## config.mk

```make
export PLATFORM = ihp-sg13g2
export DESIGN_NAME = execute_mul_sequencer_flat
export DESIGN_NICKNAME = d
export VERILOG_FILES = /design/src/rtl/execute_mul_sequencer_if.sv /design/src/rtl/execute_mul_sequencer.sv /design/src/flat_wrapper.sv
export SDC_FILE = /design/constraint.sdc
export NUM_CORES = 1
export LEC_CHECK = 0
export BUFFER_PORTS_ARGS = -buffer_cell sg13g2_buf_4
export CAP_MARGIN = 20
export CORE_MARGIN = 30
export CORE_UTILIZATION = 38
export DETAILED_ROUTE_END_ITERATION = 8
export PLACE_DENSITY = 0.66
export SLEW_MARGIN = 20
export SYNTH_ARGS = -nofsm -noshare
export SYNTH_HDL_FRONTEND = slang
export SYNTH_SLANG_ARGS = --single-unit
```

## constraint.sdc

```tcl
create_clock -name clk -period 2.3 [get_ports clk]
set_clock_uncertainty 0.2 [all_clocks]
set_input_delay 0.46 -clock clk [delete_from_list [all_inputs] [get_ports clk]]
set_output_delay 0.46 -clock clk [all_outputs]
set_load 0.05 [all_outputs]
```

## src/rtl/execute_mul_sequencer_if.sv

```systemverilog
// Execute-stage multiply sequencer bus: operands and control in, pipeline
// stall/flush controls and the selected product half out.
interface execute_mul_sequencer_if #(
  parameter int WIDTH = 32
);
  logic             flush;
  logic             MulStartE;
  logic             MulOpE;
  logic [WIDTH-1:0] SrcAE;
  logic [WIDTH-1:0] SrcBE;
  logic             StallF;
  logic             StallD;
  logic             StallE;
  logic             FlushM;
  logic             BusyE;
  logic             MulDoneE;
  logic [WIDTH-1:0] MulResultE;

  modport master (
    output flush, MulStartE, MulOpE, SrcAE, SrcBE,
    input  StallF, StallD, StallE, FlushM, BusyE, MulDoneE, MulResultE
  );

  modport slave (
    input  flush, MulStartE, MulOpE, SrcAE, SrcBE,
    output StallF, StallD, StallE, FlushM, BusyE, MulDoneE, MulResultE
  );
endinterface

```

## src/rtl/execute_mul_sequencer.sv

```systemverilog
// Multi-cycle shift-add unsigned multiplier controller for the Execute stage.
// Holds F/D/E and bubbles M for WIDTH+1 cycles, then presents the result for one cycle.
module execute_mul_sequencer #(
  parameter int WIDTH = 32
) (
  input  logic                   clk,
  input  logic                   rst,
  execute_mul_sequencer_if.slave mif
);
  localparam int CW = $clog2(WIDTH) + 1;
  localparam logic [CW-1:0] LAST = CW'(WIDTH - 1);

  typedef enum logic [1:0] {IDLE, RUN, DONE} state_t;

  state_t             state, state_nxt;
  logic [2*WIDTH-1:0] acc, mcand, acc_add;
  logic [WIDTH-1:0]   mplier, result;
  logic [CW-1:0]      cnt;
  logic               op;
  logic               start, stall;

  assign start   = mif.MulStartE & ~mif.flush;
  assign acc_add = acc + (mplier[0] ? mcand : '0);

  always_ff @(posedge clk) begin
    if (rst) state <= IDLE;
    else     state <= state_nxt;
  end

  // A flush during RUN drops the stalls in the same cycle so the redirected
  // fetch is not held back by a multiply that is being killed.
  always_comb begin
    state_nxt = state;
    stall     = 1'b0;
    case (state)
      IDLE: if (start) begin
        state_nxt = RUN;
        stall     = 1'b1;
      end
      RUN: begin
        if (mif.flush) state_nxt = IDLE;
        else begin
          stall = 1'b1;
          if (cnt == LAST) state_nxt = DONE;
        end
      end
      DONE:    state_nxt = IDLE;
      default: state_nxt = IDLE;
    endcase
  end

  always_ff @(posedge clk) begin
    if (rst) begin
      acc    <= '0;
      mcand  <= '0;
      mplier <= '0;
      cnt    <= '0;
      op     <= 1'b0;
      result <= '0;
    end else begin
      case (state)
        IDLE: if (start) begin
          mcand  <= {{WIDTH{1'b0}}, mif.SrcAE};
          mplier <= mif.SrcBE;
          op     <= mif.MulOpE;
          acc    <= '0;
          cnt    <= '0;
        end
        RUN: if (!mif.flush) begin
          acc    <= acc_add;
          mcand  <= mcand << 1;
          mplier <= mplier >> 1;
          cnt    <= cnt + 1'b1;
          // Capture the final sum on the last step so DONE presents a registered result.
          if (cnt == LAST) result <= op ? acc_add[2*WIDTH-1:WIDTH] : acc_add[WIDTH-1:0];
        end
        default: ;
      endcase
    end
  end

  assign mif.StallF     = stall;
  assign mif.StallD     = stall;
  assign mif.StallE     = stall;
  assign mif.FlushM     = stall;
  assign mif.BusyE      = (state == RUN);
  assign mif.MulDoneE   = (state == DONE);
  assign mif.MulResultE = result;
endmodule

```

## src/flat_wrapper.sv

```systemverilog
// flat-port wrapper written by rule: the top's interface ports become plain ports
module execute_mul_sequencer_flat 
#(
  parameter int WIDTH = 32
)
  (clk, rst, mif_flush, mif_MulStartE, mif_MulOpE, mif_SrcAE, mif_SrcBE, mif_StallF, mif_StallD, mif_StallE, mif_FlushM, mif_BusyE, mif_MulDoneE, mif_MulResultE);
  execute_mul_sequencer_if #(.WIDTH(WIDTH)) mif_i ();
  input  logic clk;
  input  logic rst;
  input wire logic [$bits(mif_i.flush)-1:0] mif_flush;
  input wire logic [$bits(mif_i.MulStartE)-1:0] mif_MulStartE;
  input wire logic [$bits(mif_i.MulOpE)-1:0] mif_MulOpE;
  input wire logic [$bits(mif_i.SrcAE)-1:0] mif_SrcAE;
  input wire logic [$bits(mif_i.SrcBE)-1:0] mif_SrcBE;
  output wire logic [$bits(mif_i.StallF)-1:0] mif_StallF;
  output wire logic [$bits(mif_i.StallD)-1:0] mif_StallD;
  output wire logic [$bits(mif_i.StallE)-1:0] mif_StallE;
  output wire logic [$bits(mif_i.FlushM)-1:0] mif_FlushM;
  output wire logic [$bits(mif_i.BusyE)-1:0] mif_BusyE;
  output wire logic [$bits(mif_i.MulDoneE)-1:0] mif_MulDoneE;
  output wire logic [$bits(mif_i.MulResultE)-1:0] mif_MulResultE;
  assign mif_i.flush = mif_flush;
  assign mif_i.MulStartE = mif_MulStartE;
  assign mif_i.MulOpE = mif_MulOpE;
  assign mif_i.SrcAE = mif_SrcAE;
  assign mif_i.SrcBE = mif_SrcBE;
  assign mif_StallF = mif_i.StallF;
  assign mif_StallD = mif_i.StallD;
  assign mif_StallE = mif_i.StallE;
  assign mif_FlushM = mif_i.FlushM;
  assign mif_BusyE = mif_i.BusyE;
  assign mif_MulDoneE = mif_i.MulDoneE;
  assign mif_MulResultE = mif_i.MulResultE;
  execute_mul_sequencer #(.WIDTH(WIDTH)) u_core (.clk(clk), .rst(rst), .mif(mif_i));
endmodule
```

==> results.sh, run 1 <==
export IMPL_wl_um=81400
export IMPL_r2r_end="u_core.acc[63]"
export IMPL_synth_top_area_share_pct=32.7
export IMPL_metal3_length_um=35200
export IMPL_failed_checks="negative setup slack"
export IMPL_syn_to_final_growth_pct=29.5
export IMPL_dieHeight_um=342
export IMPL_fin_crit_sh_pct=119
export IMPL_critPathMaxFanout=6
export IMPL_drt_pass1_iter_count=5
export IMPL_regArea_um2=9870
export IMPL_dp_slack_ns=-0.516
export IMPL_max_freq_mhz=366
export IMPL_yosysMostFrequentCell="nor2_1"
export IMPL_multi_input_area_um2=17700
export IMPL_worstReg2RegStart="u_core.mplier[0]"
export IMPL_ys_top_cells_by_count="nor2_1 (287), nand2_1 (273), a21oi_1 (243)"
export IMPL_hold_violations=0
export IMPL_drv_cap=0
export IMPL_critPathCaptureType="flip-flop"
export IMPL_place_congestion=0.526
export IMPL_grt_pass1_vias=18500
export IMPL_peakVddDrop_uv=5480
export IMPL_final_cell_count_no_fill=3190
export IMPL_status="finished with violations"
export IMPL_htree_levels=2
export IMPL_grt_use_total_pct=8.81
export IMPL_yosysWarnings=1
export IMPL_r2r_setup_slack_ns=-0.43
export IMPL_cts_tree="built"
export IMPL_clock_sinks=201
export IMPL_final_core_util_pct=49.6
export IMPL_viasPerCell=6.01
export IMPL_hold_path_end="u_core.mplier[8]"
export IMPL_synth_flop_cell="dfrbpq_1"
export IMPL_clk_pin_slew_ns=0.03
export IMPL_wl_per_cell_um=25.5
export IMPL_slew_violations=0
export IMPL_die_width_um=342
export IMPL_synth_area_leader_cell="dfrbpq_1"
export IMPL_dr_wl_metal4_um=5810
export IMPL_dpl_cell_count=3073
export IMPL_antenna_left=0
export IMPL_ys_types=38
export IMPL_taps=0
export IMPL_fin_ws_ns=-0.435
export IMPL_syn_area_per_cell_um2=12.7
export IMPL_hold_class="reg -> reg"
export IMPL_place_area_um2=35700
export IMPL_fin_crit_ns=2.73
export IMPL_vias=19200
export IMPL_nets=3257
export IMPL_syn_inst=2364
export IMPL_hp_start="u_core.mplier[8]"
export IMPL_synthesis_area_um2=30100
export IMPL_clk_insertion_delay_late_ns=0.26
export IMPL_root_buffer="buf_16"
export IMPL_synthTopCellsByArea="dfrbpq_1 (33%), a21oi_1 (7.3%), nor2_1 (6.9%)"
export IMPL_portBuffers=106
export IMPL_power_density_nw_per_um2=229
export IMPL_dpl_hpwl_um=65500
export IMPL_rsz0062_at_grt="true"
export IMPL_drive_above_1_share_pct=13.4
export IMPL_postLayoutCellArea_um2=39000
export IMPL_total_power_mw=8.93
export IMPL_criticalPathCategory="reg -> reg"
export IMPL_grt_max_degree=9
export IMPL_cts_hold_buf=0
export IMPL_finalSetupTns_ns=-19.73
export IMPL_crit_path_start_kind="flip-flop"
export IMPL_grt_overflow=0
export IMPL_drc_errors=0
export IMPL_slew_headroom_pct=81.2
export IMPL_cts_max_path_buffers=3
export IMPL_start_util_pct=38.3
export IMPL_worst_pin_slew_ns=0.471
export IMPL_die_area_um2=117000
export IMPL_wl_metal2_um=40400
export IMPL_top_layer="Metal5"
export IMPL_ioPinCount=107
export IMPL_whs_path_depth=2
export IMPL_drv_fanout=0
export IMPL_fp_row_count=74
export IMPL_synth_seq_cells=201
export IMPL_grt_first_pass_wirelength_um=124000
export IMPL_hold_worst_slack_ns=0.103
export IMPL_antenna_diode_count=0
export IMPL_yosysSeqAreaShare_pct=32.7
export IMPL_required_ns=2.23
export IMPL_setup_viol=76
export IMPL_cts_buffers_inserted=31
export IMPL_n_fill_cell=4777
export IMPL_leakage_nw=2670
export IMPL_r2r_cells=22
export IMPL_crit_arrival_ns=2.67
export IMPL_drtIter0Drc=1437
export IMPL_core_region_area_um2=78700
export IMPL_antenna_found_initial=0
worst max-delay path, stage by stage, from the launching register on:
cell      delay, ns
dfrbpq_2       0.23
buf_8          0.11
inv_8          0.03
buf_1          0.08
buf_1          0.07
or4_1          0.18
nand3_1        0.05
buf_1          0.09
nand3_1        0.13
a21oi_2        0.11
a22oi_1        0.12
buf_2          0.12
a221oi_1       0.16
buf_2          0.14
o21ai_1        0.06
o21ai_1        0.07
buf_1          0.10
o21ai_1        0.06
a221oi_1       0.14
buf_2          0.13
a21oi_2        0.05
nand2b_1       0.09
a21oi_1        0.08
power breakdown:
part | switching, mW | internal (mW) | total, mW
registers | 0.0473 | 4.83 | 4.87
logic | 0.465 | 0.295 | 0.759
clock network | 1.14 | 2.15 | 3.29
total | 1.65 | 7.27 | 8.93
worst max path at each step:
stage | cells past startpoint | slack, ns | to | from
floorplan | 19 | -0.16 | u_core.mif.MulResultE[31] | u_core.mplier[0]
global placement | 19 | -0.40 | u_core.mif.MulResultE[29] | u_core.mplier[0]
detailed placement | 19 | -0.52 | u_core.mif.MulResultE[29] | u_core.mplier[0]
CTS | 18 | -0.39 | u_core.acc[60] | u_core.mplier[0]
global route | 18 | -0.60 | u_core.acc[60] | u_core.mplier[0]
finish | 22 | -0.43 | u_core.acc[63] | u_core.mplier[0]
repair_timing:
action / 4_1_cts / 5_1_grt
pin swaps: 111 / 126
resized for setup: 98 / 112
setup buffers: 66 / 48
endpoints found under the setup margin: 76 / 82
placed cells by master (no fill, tap or decap), types with 55 or more instances in the layout:
cell type  Yosys  layout
a21oi_1      243     189
a21oi_2        1      55
a22oi_1      156     156
buf_1        203     648
buf_2         58     105
buf_4         26     118
dfrbpq_1     201     189
inv_1         65      65
nand2_1      273     260
nand3_1       79      79
nor2_1       287     263
nor2b_1       76      71
o21ai_1      211     211
tiehi          1     201
xnor2_1       70      70
xor2_1        63      63
layer usage:
metal / track usage [%] / vias to the layer above
Metal3: 13.7 / 816
Metal2: 21.7 / 8680
Metal4: 0.696 / 15
Metal1: - / 9665
Metal5: 0 / -
registers in the layout, summed over array words and instances, names as in the netlist:
register and flops:
u_core.cnt 6, u_core.mif.MulResultE 32, u_core.mplier 32, u_core.mcand 64
u_core.acc 64, u_core.state 2, u_core.op 1
cells by family (layout without fill, tap and decap cells):
kind of cell	after synthesis	in the layout	synth area share, %
simple gates	961	961	26.7
compound gates	684	684	22.6
buf+inv	372	998	10.8
flops	201	201	32.7
xor+xnor	133	133	6.41
mux	12	12	0.789
other cells	1	201	0.0241
final cells by class:
| class | count | area share, % |
|---|---|---|
| Clock inverter | 1 | 0.0140 |
| Timing Repair Buffer | 897 | 20.8 |
| Clock buffer | 34 | 3.95 |
| Inverter | 66 | 0.958 |
| Sequential cell | 201 | 25.3 |
| Multi-Input combinational cell | 1790 | 45.3 |
| Tie cell | 201 | 3.74 |
Note: power is estimated with default switching activity, not from simulation.
==> run 2: changes to the inputs <==
BUFFER_PORTS_ARGS = -buffer_cell sg13g2_buf_2   (was -buffer_cell sg13g2_buf_4)
==> run 2 against run 1 <==
The flow still finishes with violations (negative setup slack). Final cell count is 0.34% higher. Sequential power about the same. Power decreased by 0.51%.
==> results.sh, run 2 (same netlist as run 1, synthesis figures left out) <==
export IMPL_dpl_cell_count=3092
export IMPL_leakage_nw=2690
export IMPL_drt_pass1_iter_count=5
export IMPL_antenna_found_initial=0
export IMPL_critPathMaxStageDelay_ns=0.23
export IMPL_clock_power_share_pct=37.2
export IMPL_reg_top3="u_core.acc (64), u_core.mcand (64)"
export IMPL_slew_headroom_pct=79.3
export IMPL_fin_ws_ns=-0.486
export IMPL_rsz0062_at_grt="true"
export IMPL_wl_um=81200
export IMPL_switching_share_pct=18.5
export IMPL_crit_arrival_ns=2.72
export IMPL_layout_cells_most_common="buf_1"
export IMPL_p_comb_share_pct=8.0
export IMPL_postLayoutCellArea_um2=38500
export IMPL_clk_insertion_delay_late_ns=0.26
export IMPL_cts_tree="built"
export IMPL_hold_worst_slack_ns=0.101
export IMPL_cts_hold_buf=0
export IMPL_place_congestion=0.518
export IMPL_grt_first_pass_wirelength_um=123000
export IMPL_crit_path_end="u_core.acc[63]"
export IMPL_syn_to_final_growth_pct=27.7
export IMPL_r2r_end="u_core.acc[63]"
export IMPL_die_area_um2=117000
export IMPL_r2r_cells=19
export IMPL_total_power_mw=8.88
export IMPL_drv_cap=0
export IMPL_drtIter0Drc=1241
export IMPL_crit_path_start_kind="flip-flop"
export IMPL_dp_slack_ns=-0.490
export IMPL_critPathSlowestCell="a221oi_1"
export IMPL_setup_viol=78
export IMPL_peakVddDrop_uv=8470
export IMPL_drv_fanout=0
export IMPL_grt_max_degree=9
export IMPL_die_width_um=342
export IMPL_grt_pass1_vias=18500
export IMPL_power_density_nw_per_um2=231
export IMPL_place_area_um2=35400
export IMPL_drc_errors=0
export IMPL_hold_violations=0
export IMPL_critPathMaxFanout=6
export IMPL_netSwitchingPower_mw=1.65
export IMPL_worst_pin_slew_ns=0.520
export IMPL_root_buffer="buf_16"
export IMPL_dieHeight_um=342
export IMPL_finalSetupTns_ns=-19.96
export IMPL_critPathCaptureType="flip-flop"
export IMPL_htree_levels=2
export IMPL_cts_buffers_inserted=31
export IMPL_vias=19300
export IMPL_taps=0
export IMPL_drive_above_1_share_pct=13.1
export IMPL_hold_class="reg -> reg"
export IMPL_core_region_area_um2=78700
export IMPL_antenna_left=0
export IMPL_p_seq_share_pct=54.8
export IMPL_clk_pin_slew_ns=0.03
export IMPL_start_util_pct=38.3
export IMPL_final_cell_mix="buf_1 (650), nor2_1 (267), nand2_1 (262)"
export IMPL_dpl_hpwl_um=64500
export IMPL_clock_sinks=201
export IMPL_final_core_util_pct=48.9
export IMPL_p_int_mw=7.23
export IMPL_fin_crit_ns=2.79
export IMPL_max_freq_mhz=359
export IMPL_worstReg2RegStart="u_core.mplier[0]"
export IMPL_viasPerCell=6.02
export IMPL_grt_use_total_pct=8.72
export IMPL_wl_per_cell_um=25.4
export IMPL_fin_crit_sh_pct=121
export IMPL_grt_overflow=0
export IMPL_ioPinCount=107
export IMPL_status="finished with violations"
export IMPL_fp_row_count=74
export IMPL_criticalPathCategory="reg -> reg"
export IMPL_slew_violations=0
export IMPL_final_cell_count_no_fill=3201
export IMPL_failed_checks="negative setup slack"
export IMPL_timing_critical_path_from="u_core.mplier[0]"
export IMPL_cts_max_path_buffers=3
export IMPL_portBuffers=106
export IMPL_path_cells="buf_8 > inv_4 > buf_1 > or4_1 > nand3_1 > nand4_1 > buf_1 > nor4_2 > a22oi_1 > buf_4 > a22oi_1 > buf_2 > a21oi_2 > o21ai_1 > o21ai_1 > a221oi_1 > a21oi_1 > nand2b_1 > a21oi_1"
export IMPL_nets=3268
export IMPL_r2r_setup_slack_ns=-0.49
export IMPL_required_ns=2.23
export IMPL_antenna_diode_count=0
==> run 2: how the worst min path moves through the flow <==
stage	from	end	slack, ns	cells past startpoint
after floorplan	u_core.mplier[31]	u_core.mplier[31]	0.08	2
after global placement	u_core.mif.MulResultE[3]	u_core.mif.MulResultE[3]	0.09	2
after detailed placement	u_core.mif.MulResultE[24]	u_core.mif.MulResultE[24]	0.08	2
after CTS	u_core.mif.MulResultE[24]	u_core.mif.MulResultE[24]	0.1	2
after global routing	u_core.mif.MulResultE[24]	u_core.mif.MulResultE[24]	0.11	2
final	u_core.mplier[26]	u_core.mplier[26]	0.10	2
==> run 2: cell type report <==
cell class,instances,area [um2]
Inverter,66,367
Clock inverter,1,5.44
Clock buffer,34,1540
Fill cell,4796,40200
Tie cell,201,1460
Timing Repair Buffer,908,7630
Sequential cell,201,9860
Multi-Input combinational cell,1790,17600
==> run 2: worst max-delay path, delay by kind of cell (launching register included) <==
family	cells	cell delay, ns
flip-flops	1	0.20
AO/OA/AOI/OAI	8	1.02
buffers and inverters	6	0.63
AND/OR/NAND/NOR	5	0.63
==> run 2: power by group through the flow <==
stage | clock network, mW | logic [mW] | registers, mW
after floorplan | 0 | 0.441 | 4.88
after global placement | 0 | 0.651 | 4.90
after detailed placement | 0 | 0.665 | 4.91
after CTS | 3.33 | 0.684 | 4.87
after global routing | 3.46 | 0.787 | 4.87
final | 3.30 | 0.712 | 4.87
==> run 2: what timing repair did <==
action	CTS	global route
endpoints found under the setup margin	78	87
setup buffers	59	28
pin swaps	121	113
gates resized for setup	95	85
endpoints found under the hold margin	0	0
==> run 2: metal layers <==
layer / wire, um / GRT usage, %
Metal2: 40400 / 21.5
Metal3: 35100 / 13.7
Metal4: 5630 / 0.544
Metal5: 61 / 0
==> run 3: changes to the inputs <==
CORE_ASPECT_RATIO = 1.2   (was default)
PLACE_DENSITY = 0.64   (was 0.66)
clock period = 3.3 ns   (was 2.3 ns; I/O delays follow)
==> run 3 against run 2 <==
The run now ends clean. Combinational power is 42% lower. Non-clock buffer count is 525 lower. Register-to-register slack better by 0.72 ns. Die area is 0.12% higher. Via count is 11% lower. First-iteration DRC count is 7.4% lower. Global-route usage is 0.78 points lower.
==> results.sh, run 3 (same netlist as run 1, synthesis figures left out) <==
export IMPL_dpl_hpwl_um=59600
export IMPL_crit_arrival_ns=3.00
export IMPL_hold_worst_slack_ns=0.0880
export IMPL_peakVddDrop_uv=6350
export IMPL_critPathMaxFanout=8
export IMPL_n_fill_cell=5038
export IMPL_place_congestion=0.525
export IMPL_die_width_um=317
export IMPL_fp_row_count=81
export IMPL_clk_pin_slew_ns=0.03
export IMPL_criticalPathCategory="reg -> reg"
export IMPL_grt_first_pass_wirelength_um=112000
export IMPL_regArea_um2=9850
export IMPL_slew_violations=0
export IMPL_crit_path_frequent_cell="buf_2"
export IMPL_slew_headroom_pct=68.8
export IMPL_grt_max_degree=9
export IMPL_critPathCaptureType="flip-flop"
export IMPL_wl_um=73700
export IMPL_antenna_left=0
export IMPL_power_density_nw_per_um2=183
export IMPL_reg_top3="u_core.acc (64), u_core.mcand (64)"
export IMPL_max_freq_mhz=326
export IMPL_wl_metal2_um=36000
export IMPL_ioPinCount=107
export IMPL_fin_crit_ns=3.07
export IMPL_root_buffer="buf_16"
export IMPL_grt_overflow=0
export IMPL_die_area_um2=117000
export IMPL_setup_viol=0
export IMPL_drtIter0Drc=1149
export IMPL_portBuffers=106
export IMPL_grt_use_total_pct=7.94
export IMPL_drv_fanout=0
export IMPL_clock_sinks=201
export IMPL_dieHeight_um=368
export IMPL_hold_class="reg -> reg"
export IMPL_critPathSlowestCell="nor4_1"
export IMPL_taps=0
export IMPL_antenna_found_initial=0
export IMPL_cts_tree="built"
export IMPL_required_ns=3.23
export IMPL_multi_input_area_um2=17000
export IMPL_core_region_area_um2=78500
export IMPL_cp_num_buf_inv=4
export IMPL_fin_crit_sh_pct=92.9
export IMPL_antenna_diode_count=0
export IMPL_finalSetupTns_ns=0
export IMPL_cts_buffers_inserted=31
export IMPL_cts_hold_buf=0
export IMPL_metal3_length_um=33400
export IMPL_viasPerCell=6.39
export IMPL_hold_violations=0
export IMPL_start_util_pct=38.4
export IMPL_crit_family="simple AND/OR/NAND/NOR gates"
export IMPL_critPathMaxStageDelay_ns=0.29
export IMPL_drv_cap=0
export IMPL_drc_errors=0
export IMPL_cts_max_path_buffers=3
export IMPL_final_cell_mix="nor2_1 (287), nand2_1 (273), buf_1 (264)"
export IMPL_leakage_nw=2930
export IMPL_clk_insertion_delay_late_ns=0.27
export IMPL_wl_per_cell_um=27.5
export IMPL_drive_above_1_share_pct=6.09
export IMPL_drt_pass1_iter_count=5
export IMPL_status="complete, no violations"
export IMPL_rsz0062_at_grt="false"
export IMPL_crit_path_start_kind="flip-flop"
export IMPL_path_cells="buf_4 > buf_2 > buf_2 > and3_1 > nor4_1 > nor4_1 > nand2b_1 > and4_1 > a22oi_1 > buf_2 > a21oi_1 > o21ai_1 > o21ai_1 > a221oi_1 > xnor2_1 > nand2_2 > a21oi_2"
export IMPL_worst_pin_slew_ns=0.781
export IMPL_htree_levels=2
export IMPL_syn_to_final_growth_pct=10.4
export IMPL_grt_pass1_vias=16300
export IMPL_layout_cells_most_common="nor2_1"
export IMPL_nets=2743
export IMPL_vias=17100
export IMPL_dr_wl_metal4_um=4330
## run 3: area by class of cell
cell class / instances / share of cell area (%)
multi-input combinational: 1790 / 51.2
timing repair buffer: 383 / 9.07
clock inverter: 1 / 0.0164
tie: 201 / 4.39
inverter: 66 / 1.09
sequential: 201 / 29.6
clock buffer: 34 / 4.64
## run 3: power breakdown
| part | switching [mW] | internal (mW) |
|---|---|---|
| registers | 0.0361 | 3.36 |
| clock network | 0.787 | 1.50 |
| logic | 0.286 | 0.125 |
## run 3: path summary, 6_finish.rpt
path / slack [ns] / start / cells after the start / endpoint
worst max-delay path: 0.23 / u_core.mplier[0] / 17 / u_core.mif.MulResultE[31]
worst min-delay path: 0.09 / u_core.mif.MulResultE[22] / 2 / u_core.mif.MulResultE[22]
worst max register to register: 0.23 / u_core.mplier[0] / 17 / u_core.mif.MulResultE[31]
worst min register to register: 0.09 / u_core.mif.MulResultE[22] / 2 / u_core.mif.MulResultE[22]
## run 3: tightest hold or removal path: cells and delay by family (launching register included)
family / cells / cell delay [ns]
and+or+nand+nor: 1 / 0.04
AOI/OAI and AO/OA: 1 / 0.04
DFF: 1 / 0.18
## run 3: per-layer routing
layer	GRT usage [%]	up-vias	part of all wire [%]
Metal1	-	8608	-
Metal3	12.8	603	45
Metal2	19.1	7881	49
Metal5	0	-	0.018
Metal4	0.544	2	5.9
## run 3: repair_timing
item | in CTS | in global routing
endpoints found under the setup margin | 0 | 10
setup buffers | 0 | 7
gates resized for setup | 0 | 2
## run 3: through the flow
stage	setup slack, ns	std cells	utilization, %	power, mW	cell area, um2
floorplan	0.684	2564	-	3.70	31600
global placement	0.263	2634	40.3	3.82	31600
detailed placement	0.190	2634	40.3	3.83	31600
CTS	0.193	2669	42.3	6.11	33200
global route	0.0227	2676	42.4	6.26	33300
finish	0.235	2676	42.4	6.10	33300
